<file path="config.mk">
export PLATFORM = ihp-sg13g2
export DESIGN_NAME = alu_cmd_ctrl
export DESIGN_NICKNAME = d
export VERILOG_FILES = /design/src/rtl/alu_cmd_ctrl_pkg.sv /design/src/rtl/alu_cmd_ctrl_tx_byte_serializer.sv /design/src/rtl/alu_cmd_ctrl.sv
export SDC_FILE = /design/constraint.sdc
export NUM_CORES = 1
export LEC_CHECK = 0
export BUFFER_PORTS_ARGS = -buffer_cell sg13g2_buf_2
export CORE_ASPECT_RATIO = 0.7
export CORE_MARGIN = 18
export CORE_UTILIZATION = 55
export DETAILED_ROUTE_END_ITERATION = 7
export PLACE_DENSITY = 0.92
export SLEW_MARGIN = 20
export SYNTH_ARGS = -nofsm -noshare
export SYNTH_HDL_FRONTEND = slang
export SYNTH_SLANG_ARGS = --single-unit
</file>
<file path="constraint.sdc">
create_clock -name clk -period 4.25 [get_ports clk]
set_clock_uncertainty 0.1 [all_clocks]
set_input_delay 0.2125 -clock clk [delete_from_list [all_inputs] [get_ports clk]]
set_output_delay 0.2125 -clock clk [all_outputs]
set_load 0.05 [all_outputs]
</file>
<file path="src/rtl/alu_cmd_ctrl_pkg.sv">
// Shared constants for the ALU command controller: unit selects, opcode
// field positions and FSM state encoding.
package alu_cmd_ctrl_pkg;

   localparam logic [1:0] UNIT_ARITH = 2'd0;
   localparam logic [1:0] UNIT_LOGIC = 2'd1;
   localparam logic [1:0] UNIT_CMP   = 2'd2;
   localparam logic [1:0] UNIT_SHIFT = 2'd3;

   localparam int OP_FUNC_LSB = 0;
   localparam int OP_UNIT_LSB = 4;
   localparam int OP_RSV_LSB  = 6;

   typedef enum logic [2:0] {
      ST_IDLE    = 3'd0,
      ST_GET_A   = 3'd1,
      ST_GET_B   = 3'd2,
      ST_EXEC    = 3'd3,
      ST_CAPTURE = 3'd4,
      ST_SEND    = 3'd5
   } state_t;

   // Bit order of the result is {shift, cmp, logic, arith}.
   function automatic logic [3:0] unit_onehot(input logic [1:0] unit);
      logic [3:0] oh;
      case (unit)
         UNIT_ARITH: oh = 4'b0001;
         UNIT_LOGIC: oh = 4'b0010;
         UNIT_CMP:   oh = 4'b0100;
         UNIT_SHIFT: oh = 4'b1000;
         default:    oh = 4'b0000;
      endcase
      return oh;
   endfunction

endpackage

</file>
<file path="src/rtl/alu_cmd_ctrl_tx_byte_serializer.sv">
// Parallel-load, LSB-first byte serializer with a valid/ready output and a
// combinational done strobe on the final handshake.
module tx_byte_serializer #(
   parameter int width = 16
) (
   input  logic             clk,
   input  logic             rst,
   input  logic             load,
   input  logic [width-1:0] din,
   input  logic             txReady,
   output logic [7:0]       txData,
   output logic             txValid,
   output logic             done
);

   localparam int NB = width / 8;
   localparam int CW = (NB > 1) ? $clog2(NB) : 1;
   localparam logic [CW-1:0] LAST = CW'(NB - 1);

   logic [width-1:0] sh_r;
   logic [width-1:0] sh_nxt_s;
   logic [CW-1:0]    cnt_r;
   logic [7:0]       tx_data_r;
   logic             tx_valid_r;
   logic             last_s;

   assign sh_nxt_s = sh_r >> 8;
   assign last_s   = (cnt_r == LAST);
   assign done     = tx_valid_r && txReady && last_s;
   assign txData   = tx_data_r;
   assign txValid  = tx_valid_r;

   // Load, hold while stalled, and step one byte per accepted handshake.
   always_ff @(posedge clk or posedge rst) begin
      if (rst) begin
         sh_r       <= '0;
         cnt_r      <= '0;
         tx_data_r  <= 8'h00;
         tx_valid_r <= 1'b0;
      end else if (load) begin
         sh_r       <= din;
         cnt_r      <= '0;
         tx_data_r  <= din[7:0];
         tx_valid_r <= 1'b1;
      end else if (tx_valid_r && txReady) begin
         if (last_s) begin
            cnt_r      <= '0;
            tx_valid_r <= 1'b0;
         end else begin
            sh_r      <= sh_nxt_s;
            tx_data_r <= sh_nxt_s[7:0];
            cnt_r     <= cnt_r + CW'(1);
         end
      end
   end

endmodule

</file>
<file path="src/rtl/alu_cmd_ctrl.sv">
// Byte-serial command frame decoder driving the ALU sub-units for one cycle
// and returning the captured result through a valid/ready byte stream.
module alu_cmd_ctrl
   import alu_cmd_ctrl_pkg::*;
#(
   parameter int width = 16
) (
   input  logic             clk,
   input  logic             rst,
   input  logic [7:0]       rxData,
   input  logic             rxValid,
   input  logic [width-1:0] aluResult,
   input  logic             aluValid,
   output logic [width-1:0] A,
   output logic [width-1:0] B,
   output logic [1:0]       aluFunc,
   output logic             arithEn,
   output logic             logicEn,
   output logic             cmpEn,
   output logic             shiftEn,
   output logic [7:0]       txData,
   output logic             txValid,
   input  logic             txReady,
   output logic             busy,
   output logic             errFlag
);

   localparam int NB = width / 8;
   localparam int CW = (NB > 1) ? $clog2(NB) : 1;
   localparam logic [CW-1:0] LAST = CW'(NB - 1);

   state_t           state_r;
   logic [CW-1:0]    cnt_r;
   logic [1:0]       unit_r;
   logic [1:0]       func_sh_r;
   logic [width-1:0] a_sh_r;
   logic [width-1:0] b_sh_r;
   logic [width-1:0] a_r;
   logic [width-1:0] b_r;
   logic [1:0]       func_r;
   logic [3:0]       en_r;
   logic             busy_r;
   logic             err_r;
   logic             load_r;
   logic             tx_done_s;

   // New bytes enter at the top so the first (least significant) ends at bit 0.
   function automatic logic [width-1:0] shift_in(input logic [width-1:0] cur,
                                                 input logic [7:0] b);
      logic [width-1:0] t;
      t = cur >> 8;
      t[width-1 -: 8] = b;
      return t;
   endfunction

   assign A       = a_r;
   assign B       = b_r;
   assign aluFunc = func_r;
   assign arithEn = en_r[0];
   assign logicEn = en_r[1];
   assign cmpEn   = en_r[2];
   assign shiftEn = en_r[3];
   assign busy    = busy_r;
   assign errFlag = err_r;

   // Frame FSM; operands are published only on the edge entering EXEC.
   always_ff @(posedge clk or posedge rst) begin
      if (rst) begin
         state_r   <= ST_IDLE;
         cnt_r     <= '0;
         unit_r    <= 2'd0;
         func_sh_r <= 2'd0;
         a_sh_r    <= '0;
         b_sh_r    <= '0;
         a_r       <= '0;
         b_r       <= '0;
         func_r    <= 2'd0;
         en_r      <= 4'b0000;
         busy_r    <= 1'b0;
         err_r     <= 1'b0;
         load_r    <= 1'b0;
      end else begin
         en_r   <= 4'b0000;
         err_r  <= 1'b0;
         load_r <= 1'b0;
         case (state_r)
            ST_IDLE: begin
               if (rxValid) begin
                  if (rxData[OP_RSV_LSB +: 2] == 2'b00) begin
                     unit_r    <= rxData[OP_UNIT_LSB +: 2];
                     func_sh_r <= rxData[OP_FUNC_LSB +: 2];
                     cnt_r     <= '0;
                     busy_r    <= 1'b1;
                     state_r   <= ST_GET_A;
                  end else begin
                     err_r <= 1'b1;
                  end
               end
            end
            ST_GET_A: begin
               if (rxValid) begin
                  a_sh_r <= shift_in(a_sh_r, rxData);
                  if (cnt_r == LAST) begin
                     cnt_r   <= '0;
                     state_r <= ST_GET_B;
                  end else begin
                     cnt_r <= cnt_r + CW'(1);
                  end
               end
            end
            ST_GET_B: begin
               if (rxValid) begin
                  b_sh_r <= shift_in(b_sh_r, rxData);
                  if (cnt_r == LAST) begin
                     cnt_r   <= '0;
                     a_r     <= a_sh_r;
                     b_r     <= shift_in(b_sh_r, rxData);
                     func_r  <= func_sh_r;
                     en_r    <= unit_onehot(unit_r);
                     state_r <= ST_EXEC;
                  end else begin
                     cnt_r <= cnt_r + CW'(1);
                  end
               end
            end
            ST_EXEC: begin
               if (aluValid) begin
                  load_r  <= 1'b1;
                  state_r <= ST_CAPTURE;
               end else begin
                  err_r   <= 1'b1;
                  busy_r  <= 1'b0;
                  state_r <= ST_IDLE;
               end
            end
            ST_CAPTURE: begin
               state_r <= ST_SEND;
            end
            ST_SEND: begin
               if (tx_done_s) begin
                  busy_r  <= 1'b0;
                  state_r <= ST_IDLE;
               end
            end
            default: begin
               busy_r  <= 1'b0;
               state_r <= ST_IDLE;
            end
         endcase
      end
   end

   tx_byte_serializer #(.width(width)) u_tx (
      .clk     (clk),
      .rst     (rst),
      .load    (load_r),
      .din     (aluResult),
      .txReady (txReady),
      .txData  (txData),
      .txValid (txValid),
      .done    (tx_done_s)
   );

endmodule

</file>
==> results of run 1 <==
-- routing by layer --
| layer | up-vias | share of wire (%) |
|---|---|---|
| Metal1 | 1356 | - |
| Metal2 | 1209 | 57 |
| Metal3 | 66 | 41 |
| Metal4 | 0 | 2.3 |
| Metal5 | - | 0 |
-- Yosys cell counts (all sizes together) --
master,number
nor2b,6
dfrbpq,91
nor3,5
a21o,3
nand2,29
or2,2
nor2,6
and2,10
buf,25
nand3,9
inv,6
a22oi,2
o21ai,23
nand3b,1
nand4,3
a21oi,13
nand2b,5
mux2,62
-- through the flow --
| stage | utilization [%] | area, sq um | hold WS, ns |
|---|---|---|---|
| floorplan | - | 6880 | 0.160 |
| global placement | 62.6 | 7570 | 0.183 |
| detailed placement | 62.6 | 7570 | 0.187 |
| CTS | 69.1 | 8370 | 0.000752 |
| global route | 69.4 | 8400 | 0.0105 |
| finish | 69.4 | 8400 | 0.0305 |
-- registers in the layout (all words and copies together) (netlist names), 3 cells and up --
signal / count
en_r: 4
b_sh_r: 8
a_sh_r: 16
state_r: 3
u_tx.txData: 7
u_tx.sh_r: 9
A: 16
B: 16
-- final timing paths --
kind                            start          to  slack, ns  depth (start not counted)
hold reg to reg             unit_r[0]     en_r[2]       0.20                          1
max in group asynchronous         rst  a_sh_r[14]       2.81                          7
setup / recovery           state_r[0]   a_sh_r[4]       2.58                          6
setup reg to reg           state_r[0]   a_sh_r[4]       2.58                          6
hold / removal                rxValid     errFlag       0.03                          3
min in group asynchronous         rst       B[12]       0.12                          2
-- worst max-delay path, stage by stage, from the launching register on --
cell,delay (ns)
dfrbpq_1,0.19
buf_1,0.16
nor2b_1,0.24
and2_1,0.16
buf_1,0.22
buf_1,0.26
mux2_1,0.21
-- where the power goes --
group          switching (mW)  internal, mW  total [mW]
registers               0.144          1.65        1.79
clock network           0.209         0.287       0.497
logic                   0.524         0.354       0.878
total                   0.877          2.29        3.17
-- kinds of logic after synthesis --
group	share of synthesized area, %
DFF	64.8
and+or+nand+nor	9.28
AOI/OAI and AO/OA	5.61
muxes	16.3
buffers and inverters	4.01
-- cell usage in the layout, fill, tap and decap left out, drive strengths merged --
cell type / count
o21ai: 23
dlygate4sd3: 25
nand2: 29
nor2b: 6
mux2: 62
or2: 2
nand3: 9
dfrbpq: 91
inv: 11
nand2b: 5
nand3b: 1
a21oi: 13
and2: 10
nor3: 5
nand4: 3
a21o: 3
a22oi: 2
nor2: 6
buf: 126
-- layout make-up --
cell class | instances | area (sq um)
fill | 494 | 3710
clock inverter | 5 | 27.2
multi-input combinational | 179 | 2150
clock buffer | 17 | 392
sequential | 91 | 4460
inverter | 6 | 34.5
timing repair buffer | 134 | 1340
==> metrics.md, run 1 <==
| Metric | Value |
|---|---|
| Seq/Total Area, Yosys | 64.8% |
| Buffers on Ports | 77 |
| Synth Register Bits | 91 |
| Setup TNS | 0 ns |
| DIE WIDTH | 170 um |
| Worst skew pair latency | 0.33 ns |
| Io pins | 78 |
| Clock sink total | 91 |
| Max Fclk | 600 MHz |
| Power Total | 3.17 mW |
| Root buffer cell | buf_4 |
| Total track usage | 7.46% |
| Initial core utilization | 56.9% |
| Hold Path Class | in -> reg |
| Largest net degree at the start of global routing | 17 |
| # diodes | 0 |
| Max-slew violations | 0 |
| Synth warn | 1 |
| Critical path launch point type | flop |
| Synth area leaders | dfrbpq_1 (65%), mux2_1 (16%), nand2_1 (3.1%) |
| Vias | 2631 |
| Area of the core | 12100 sq um |
| Worst Path Max Fanout | 8 |
| Failing checks | max-fanout violations |
| DRT Pass-1 Iters | 5 |
| Inst Count DP | 385 |
| Share of cells above drive strength 1 | 22.2% |
| Crit path DAT | 1.78 ns |
| Status | finished with violations |
| Critical Path End Type | flop |
| Reg clk slew, reported paths | 0.04 ns |
| Metal2 WL | 6930 um |
| CTS tree | done |
| Syn_nets | 330 |
| Tap Count | 0 |
| Post-DR vias/cell | 6.09 |
| # setup viols final | 0 |
| Post-synthesis cell area | 6880 sq um |
| Max_cap viols | 0 |
| Iter 0 DRT Violations | 150 |
| Crit path time final | 1.67 ns |
| Max Buffers Root-to-Sink | 2 |
| Cts hold-fix bufs | 23 |
| Grt peak-use layer | Metal2 |
| Relative slew slack | 85.3% |
| Metal3 wire length | 5000 um |
| Synth top area share | 64.8% |
| Routed wl Metal4 | 284 um |
| Die height | 130 um |
| Worst EP required | 4.36 ns |
| Non-filler instance count after layout | 432 |
| Synth Instances | 301 |
| WL/cell | 28.3 um |
| Antenna violation net count after detailed routing | 0 |
| Global-route Metal3 utilization | 10.7% |
| Total wire length | 12200 um |
| Rows | 24 |
| Pwr dens | 377 nW/um^2 |
| Final Cycle Share | 39.2% |
| Initial antenna violation count | 0 |
| CTS HTree Levels | 4 |
| Static Leakage | 303 nW |
| Number of remaining DRC errors | 0 |
| Area grow syn2layout | 22.0% |
| Final GP Congestion | 0.466 |
| Max-fanout violation count | 1 |
| Post_cts resized | 0 |
| Layout Nets | 458 |
| Hold Vio Cnt, Final | 0 |
| Final Worst Setup Slack | 2.58 ns |
| Num CTS Buffers | 17 |
| First-pass GRT wire length | 18600 um |
| Post-place setup slack | 2.44 ns |
| Overflow after GRT | 0 |
| Die Area | 22000 sq um |
| Worst Tran Pin Value | 0.368 ns |
| Post-synth top area cell | dfrbpq_1 |
| VDD IR-drop max | 4.10 mV |
| Metal2 track demand over resource | 20.1% |
| Metal4 Use GR | 0% |
| Vias in the first global route | 2667 |
| Setup Buffers After CTS | 0 |
| RSZ-0062 raised after global routing | no |
| Syn Area/Cell | 22.9 sq um |
| Yosys cell types | 23 |
| Post-DP HPWL | 8760 um |
| Crit Path Category | reg -> reg |
Note: power is estimated with default switching activity, not from simulation.
==> run 2, diff against run 1 <==
--- a/config.mk
+++ b/config.mk
@@ -8,9 +8,9 @@
 export BUFFER_PORTS_ARGS = -buffer_cell sg13g2_buf_2
 export CORE_ASPECT_RATIO = 0.7
 export CORE_MARGIN = 18
-export CORE_UTILIZATION = 55
+export CORE_UTILIZATION = 49
 export DETAILED_ROUTE_END_ITERATION = 7
-export PLACE_DENSITY = 0.92
+export PLACE_DENSITY = 0.87
 export SLEW_MARGIN = 20
 export SYNTH_ARGS = -nofsm -noshare
 export SYNTH_HDL_FRONTEND = slang
==> constraint.sdc (replaced) <==
create_clock -name clk -period 1.4 [get_ports clk]
set_clock_uncertainty 0.1 [all_clocks]
set_input_delay 0.07 -clock clk [delete_from_list [all_inputs] [get_ports clk]]
set_output_delay 0.07 -clock clk [all_outputs]
set_load 0.05 [all_outputs]
==> metrics.md, run 2 (synthesis results as in run 1) <==
| Metric | Value |
|---|---|
| VDD IR-drop max | 10.2 mV (+150%) |
| Area grow syn2layout | 29.2% |
| Placed cell areas | 7660 sq um (+1.1%) |
| Io pins | 78 (unchanged) |
| Share of cells above drive strength 1 | 23.1% (+0.85 points) |
| Fin util | 66.7% (-2.7 points) |
| Overflow after GRT | 0 (unchanged) |
| Max-slew violations | 0 (unchanged) |
| Total wire length | 13000 um (+6.4%) |
| Setup crit start | rxValid |
| Crit path time final | 1.30 ns |
| Rows | 25 (+4.2%) |
| Hold Path Class | reg -> reg |
| Antenna violation net count after detailed routing | 0 (unchanged) |
| # setup viols final | 0 (unchanged) |
| WL/cell | 29.4 um (+4.0%) |
| Pwr dens | 1200 nW/um^2 (+220%) |
| Failing checks | max-fanout violations |
| Setup TNS | 0 ns (unchanged) |
| Total track usage | 7.60% (+0.14 points) |
| Buffers on Ports | 77 (unchanged) |
| Final GP Congestion | 0.476 (+2.3%) |
| Root buffer cell | buf_8 |
| RSZ-0062 raised after global routing | no |
| Max Fclk | 772 MHz |
| Die Area | 24000 sq um (+9.2%) |
| Post-place setup slack | 0.170 ns (-2.27 ns) |
| Start of the worst register-to-register path | u_tx.txValid |
| Tap Count | 0 (unchanged) |
| Max-fanout violation count | 1 (unchanged) |
| Critical path launch point type | input pin |
| Cts hold-fix bufs | 28 (+22%) |
| Post-DR vias/cell | 6.08 (-0.22%) |
| Layout Nets | 468 (+2.2%) |
| CTS HTree Levels | 4 (unchanged) |
| Max Buffers Root-to-Sink | 2 (unchanged) |
| Hold Vio Cnt, Final | 0 (unchanged) |
| Final Cycle Share | 92.5% |
| Vias in the first global route | 2867 (+7.5%) |
| Critical Path End Type | flop |
| Non-filler instance count after layout | 442 (+2.3%) |
| Number of remaining DRC errors | 0 (unchanged) |
| Hold_sp | u_tx.sh_r[8] |
| Power Total | 10.6 mW (+240%) |
| Reg clk slew, reported paths | 0.03 ns (about the same) |
| Die height | 135 um (+4.3%) |
| Largest net degree at the start of global routing | 17 (unchanged) |
| Area of the core | 13300 sq um (+10%) |
| Most frequent cells in the layout | dfrbpq_1 (91), buf_2 (79), mux2_1 (62), buf_1 (34), nand2_1 (29) |
| Iter 0 DRT Violations | 219 (+46%) |
| Fillers | 569 (+15%) |
| Crit Path Category | in -> reg |
| Static Leakage | 363 nW (+20%) |
| Hold Slack | 0.203 ns (+0.173 ns) |
| Setup Buffers After CTS | 0 (unchanged) |
| Status | finished with violations |
| Post_cts resized | 0 (unchanged) |
| Worst skew pair latency | 0.29 ns (-0.04 ns) |
| Num CTS Buffers | 17 (unchanged) |
| First-pass GRT wire length | 20100 um (+8.1%) |
| Relative slew slack | 85.7% (+0.39 points) |
| Most common cell after layout, fill and taps aside | dfrbpq_1 |
| Final Cell Area | 8890 sq um (+5.9%) |
| Final Worst Setup Slack | 0.105 ns (-2.48 ns) |
| Inst Count DP | 392 (+1.8%) |
| Initial antenna violation count | 0 (unchanged) |
| Worst EP required | 1.47 ns (-2.89 ns) |
| CTS tree | done |
| DRT Pass-1 Iters | 4 (-1) |
| Max_cap viols | 0 (unchanged) |
| Worst Path Max Fanout | 8 (unchanged) |
| Worst Tran Pin Value | 0.358 ns (-0.00972 ns) |
| Crit path DAT | 1.37 ns (-0.41 ns) |
| Clock sink total | 91 (unchanged) |
| Initial core utilization | 51.6% (-5.2 points) |
| Vias | 2686 (+2.1%) |
| DIE WIDTH | 178 um (+4.7%) |
| # diodes | 0 (unchanged) |
| Post-DP HPWL | 9060 um (+3.4%) |
## run 2: per-layer routing
| metal | vias to the layer above | GRT usage [%] | wire length [um] |
|---|---|---|---|
| Metal5 | - | 0 | 0 |
| Metal3 | 56 | 11.2 | 5430 |
| Metal4 | 0 | 0.174 | 413 |
| Metal2 | 1252 | 20.1 | 7140 |
| Metal1 | 1378 | - | - |
## run 2: critical path, stage by stage
cell           delay (ns)
dlygate4sd3_1        0.34
buf_2                0.11
nor2b_2              0.15
nand3_1              0.11
or2_1                0.20
buf_1                0.20
mux2_1               0.18
## run 2: final timing paths
kind | end | slack, ns | cells past startpoint
setup / recovery | A[8] | 0.10 | 7
hold / removal | u_tx.sh_r[8] | 0.20 | 2
setup reg to reg | u_tx.txData[1] | 0.13 | 5
hold reg to reg | u_tx.sh_r[8] | 0.20 | 2
max in group asynchronous | load_r | 0.39 | 5
min in group asynchronous | A[12] | 0.29 | 3
## run 2: final cells by class
class                      count  area (sq um)  area share, %
clock inverter                 5          27.2          0.306
clock buffer                  17           749           8.43
inverter                       6          36.3          0.408
sequential                    91          4460           50.1
timing repair buffer         144          1470           16.6
multi-input combinational    179          2150           24.2
## run 2: power breakdown
| group | total [mW] | internal [mW] | switching (mW) |
|---|---|---|---|
| clock network | 2.48 | 1.72 | 0.766 |
| logic | 2.71 | 1.10 | 1.61 |
| registers | 5.45 | 5.01 | 0.436 |
| total | 10.6 | 7.83 | 2.81 |
==> run 3, diff against run 2 <==
==> constraint.sdc (replaced) <==
create_clock -name clk -period 1.09 [get_ports clk]
set_clock_uncertainty 0.1 [all_clocks]
set_input_delay 0.0545 -clock clk [delete_from_list [all_inputs] [get_ports clk]]
set_output_delay 0.0545 -clock clk [all_outputs]
set_load 0.05 [all_outputs]
==> metrics.md, run 3 (synthesis results as in run 1) <==
| Metric | Value |
|---|---|
| Initial antenna violation count | 0 (unchanged) |
| DIE WIDTH | 178 um (unchanged) |
| Vias in the first global route | 2960 (+3.2%) |
| Rows | 25 (unchanged) |
| Antenna violation net count after detailed routing | 0 (unchanged) |
| Critical path launch point type | flop |
| Crit path time final | 1.07 ns |
| Worst EP required | 1.17 ns (-0.30 ns) |
| Crit Path Category | reg -> reg |
| Crit path DAT | 1.15 ns (-0.22 ns) |
| Die Area | 24000 sq um (unchanged) |
| Start of the worst register-to-register path | state_r[2] |
| CTS tree | done |
| Hold Path Cell Cnt | 4 (+2) |
| Die height | 135 um (unchanged) |
| R2r endpoint | A[11] |
| Reg2Reg Setup Slack | 0.02 ns (-0.11 ns) |
| Max_cap viols | 0 (unchanged) |
| RSZ-0062 raised after global routing | yes |
| Worst skew pair latency | 0.30 ns (about the same) |
| Most common cell after layout, fill and taps aside | dfrbpq_1 |
| Failing checks | max-fanout violations |
| Final Cell Area | 9200 sq um (+3.5%) |
| Area of the core | 13300 sq um (unchanged) |
| VDD IR-drop max | 21.6 mV (+110%) |
| Share of cells above drive strength 1 | 25.6% (+2.6 points) |
| CTS HTree Levels | 4 (unchanged) |
| Final GP Congestion | 0.475 (-0.27%) |
| Worst Path Max Fanout | 7 (-1) |
| Num CTS Buffers | 17 (unchanged) |
| Pwr dens | 1530 nW/um^2 (+28%) |
| Relative slew slack | 88.3% (+2.6 points) |
| Max Buffers Root-to-Sink | 2 (unchanged) |
| # setup viols final | 0 (unchanged) |
| Max-fanout violation count | 1 (unchanged) |
| Root buffer cell | buf_8 |
| Reg clk slew, reported paths | 0.03 ns (about the same) |
| Critical Path End Type | flop |
| DRT Pass-1 Iters | 4 (unchanged) |
| Area grow syn2layout | 33.7% |
| Tap Count | 0 (unchanged) |
| Layout Nets | 485 (+3.6%) |
| Initial core utilization | 51.6% (unchanged) |
| # diodes | 0 (unchanged) |
| Buffers on Ports | 77 (unchanged) |
| Hold_sp | rxValid |
| Total wire length | 13900 um (+6.6%) |
| First-pass GRT wire length | 20800 um (+3.1%) |
| Hold Path Class | in -> reg |
| Non-filler instance count after layout | 468 (+5.9%) |
| Placed cell areas | 7850 sq um (+2.4%) |
| Total track usage | 7.75% (+0.15 points) |
| Largest net degree at the start of global routing | 17 (unchanged) |
| Max-slew violations | 0 (unchanged) |
| Post-DR vias/cell | 6.24 (+2.6%) |
| Most frequent cells in the layout | dfrbpq_1 (88), buf_2 (85), mux2_1 (62), buf_1 (49), nand2_1 (29) |
| Worst Tran Pin Value | 0.294 ns (-0.0641 ns) |
| Power Total | 14.1 mW (+33%) |
| Register-to-Register Path Depth | 6 (+1) |
| Inst Count DP | 405 (+3.3%) |
| Status | finished with violations |
| Iter 0 DRT Violations | 230 (+5.0%) |
| Max Fclk | 933 MHz |
| Static Leakage | 350 nW (-3.8%) |
| Io pins | 78 (unchanged) |
| Number of remaining DRC errors | 0 (unchanged) |
| Vias | 2919 (+8.7%) |
| Post-DP HPWL | 9230 um (+1.9%) |
| Clock sink total | 91 (unchanged) |
| Hold Vio Cnt, Final | 0 (unchanged) |
| Overflow after GRT | 0 (unchanged) |
| WHS Endpoint | state_r[0] |
| WL/cell | 29.6 um (+0.70%) |
| Final Cycle Share | 98.3% |
run 3: cell count changes in the layout (fill, tap and decap cells not counted), moves of 2 or more:
cell / previous run / this run
buf_1: 34 / 49
buf_2: 79 / 85
buf_8: 2 / 7
dfrbpq_1: 91 / 88
dfrbpq_2: 0 / 3
inv_2: 2 / 0
inv_4: 0 / 2
nor3_1: 5 / 3
nor3_2: 0 / 2
run 3: final cells by class:
class                   instances  area (sq um)
clock buffers                  26           815
clock inverters                 5          27.2
fillers                       536          4130
inverters                       6          43.5
multi-input cells             179          2170
flip-flops and latches         91          4460
repair buffers                161          1690
run 3: critical path, stage by stage, from the launching register on:
cell      delay, ns
dfrbpq_2       0.19
nor2b_2        0.06
nand3_1        0.10
or2_1          0.16
buf_8          0.10
buf_2          0.10
mux2_1         0.15
run 3: how the worst max path moves through the flow:
stage | startpoint | endpoint | slack (ns) | depth (start not counted)
final | state_r[2] | A[11] | 0.02 | 6
after CTS | state_r[2] | state_r[0] | 0.003 | 5
after global routing | state_r[0] | A[11] | -0.01 | 6
after global placement | rxValid | A[13] | 0.06 | 7
after floorplan | state_r[0] | A[10] | -0.02 | 8
after detailed placement | state_r[2] | state_r[0] | 0.009 | 5
run 3: per-layer routing:
metal   vias to the layer above  wire length [um]  GRT usage [%]
Metal3                      119              5450           11.1
Metal2                     1376              7740           20.8
Metal4                        0               659          0.366
Metal5                        -                 0              0
Metal1                     1424                 -              -
run 3: what timing repair did:
item | CTS | global route
setup endpoints to repair | 0 | 53
hold buffers | 27 | 0
gates resized for setup | 0 | 10
setup buffers | 0 | 5
hold endpoints to repair | 51 | 0
run 3: power by group:
| part | switching, mW | internal, mW | total [mW] |
|---|---|---|---|
| Sequential | 0.554 | 6.45 | 7.00 |
| Clock | 1.07 | 2.30 | 3.38 |
| Combinational | 2.18 | 1.55 | 3.73 |
| Total | 3.80 | 10.3 | 14.1 |
run 3: metrics by stage:
| step | setup TNS (ns) | utilization (%) | worst slack (ns) | hold slack, ns |
|---|---|---|---|---|
| final | 0 | 69.0 | 0.0185 | 0.0134 |
| after global routing | -0.0448 | 69.0 | -0.0134 | 0.0158 |
| after CTS | 0 | 68.4 | 0.00349 | 0.0108 |
| after detailed placement | 0 | 58.8 | 0.00888 | 0.127 |
| after global placement | 0 | 58.8 | 0.0570 | 0.120 |
| after floorplan | -0.364 | - | -0.0155 | 0.0501 |
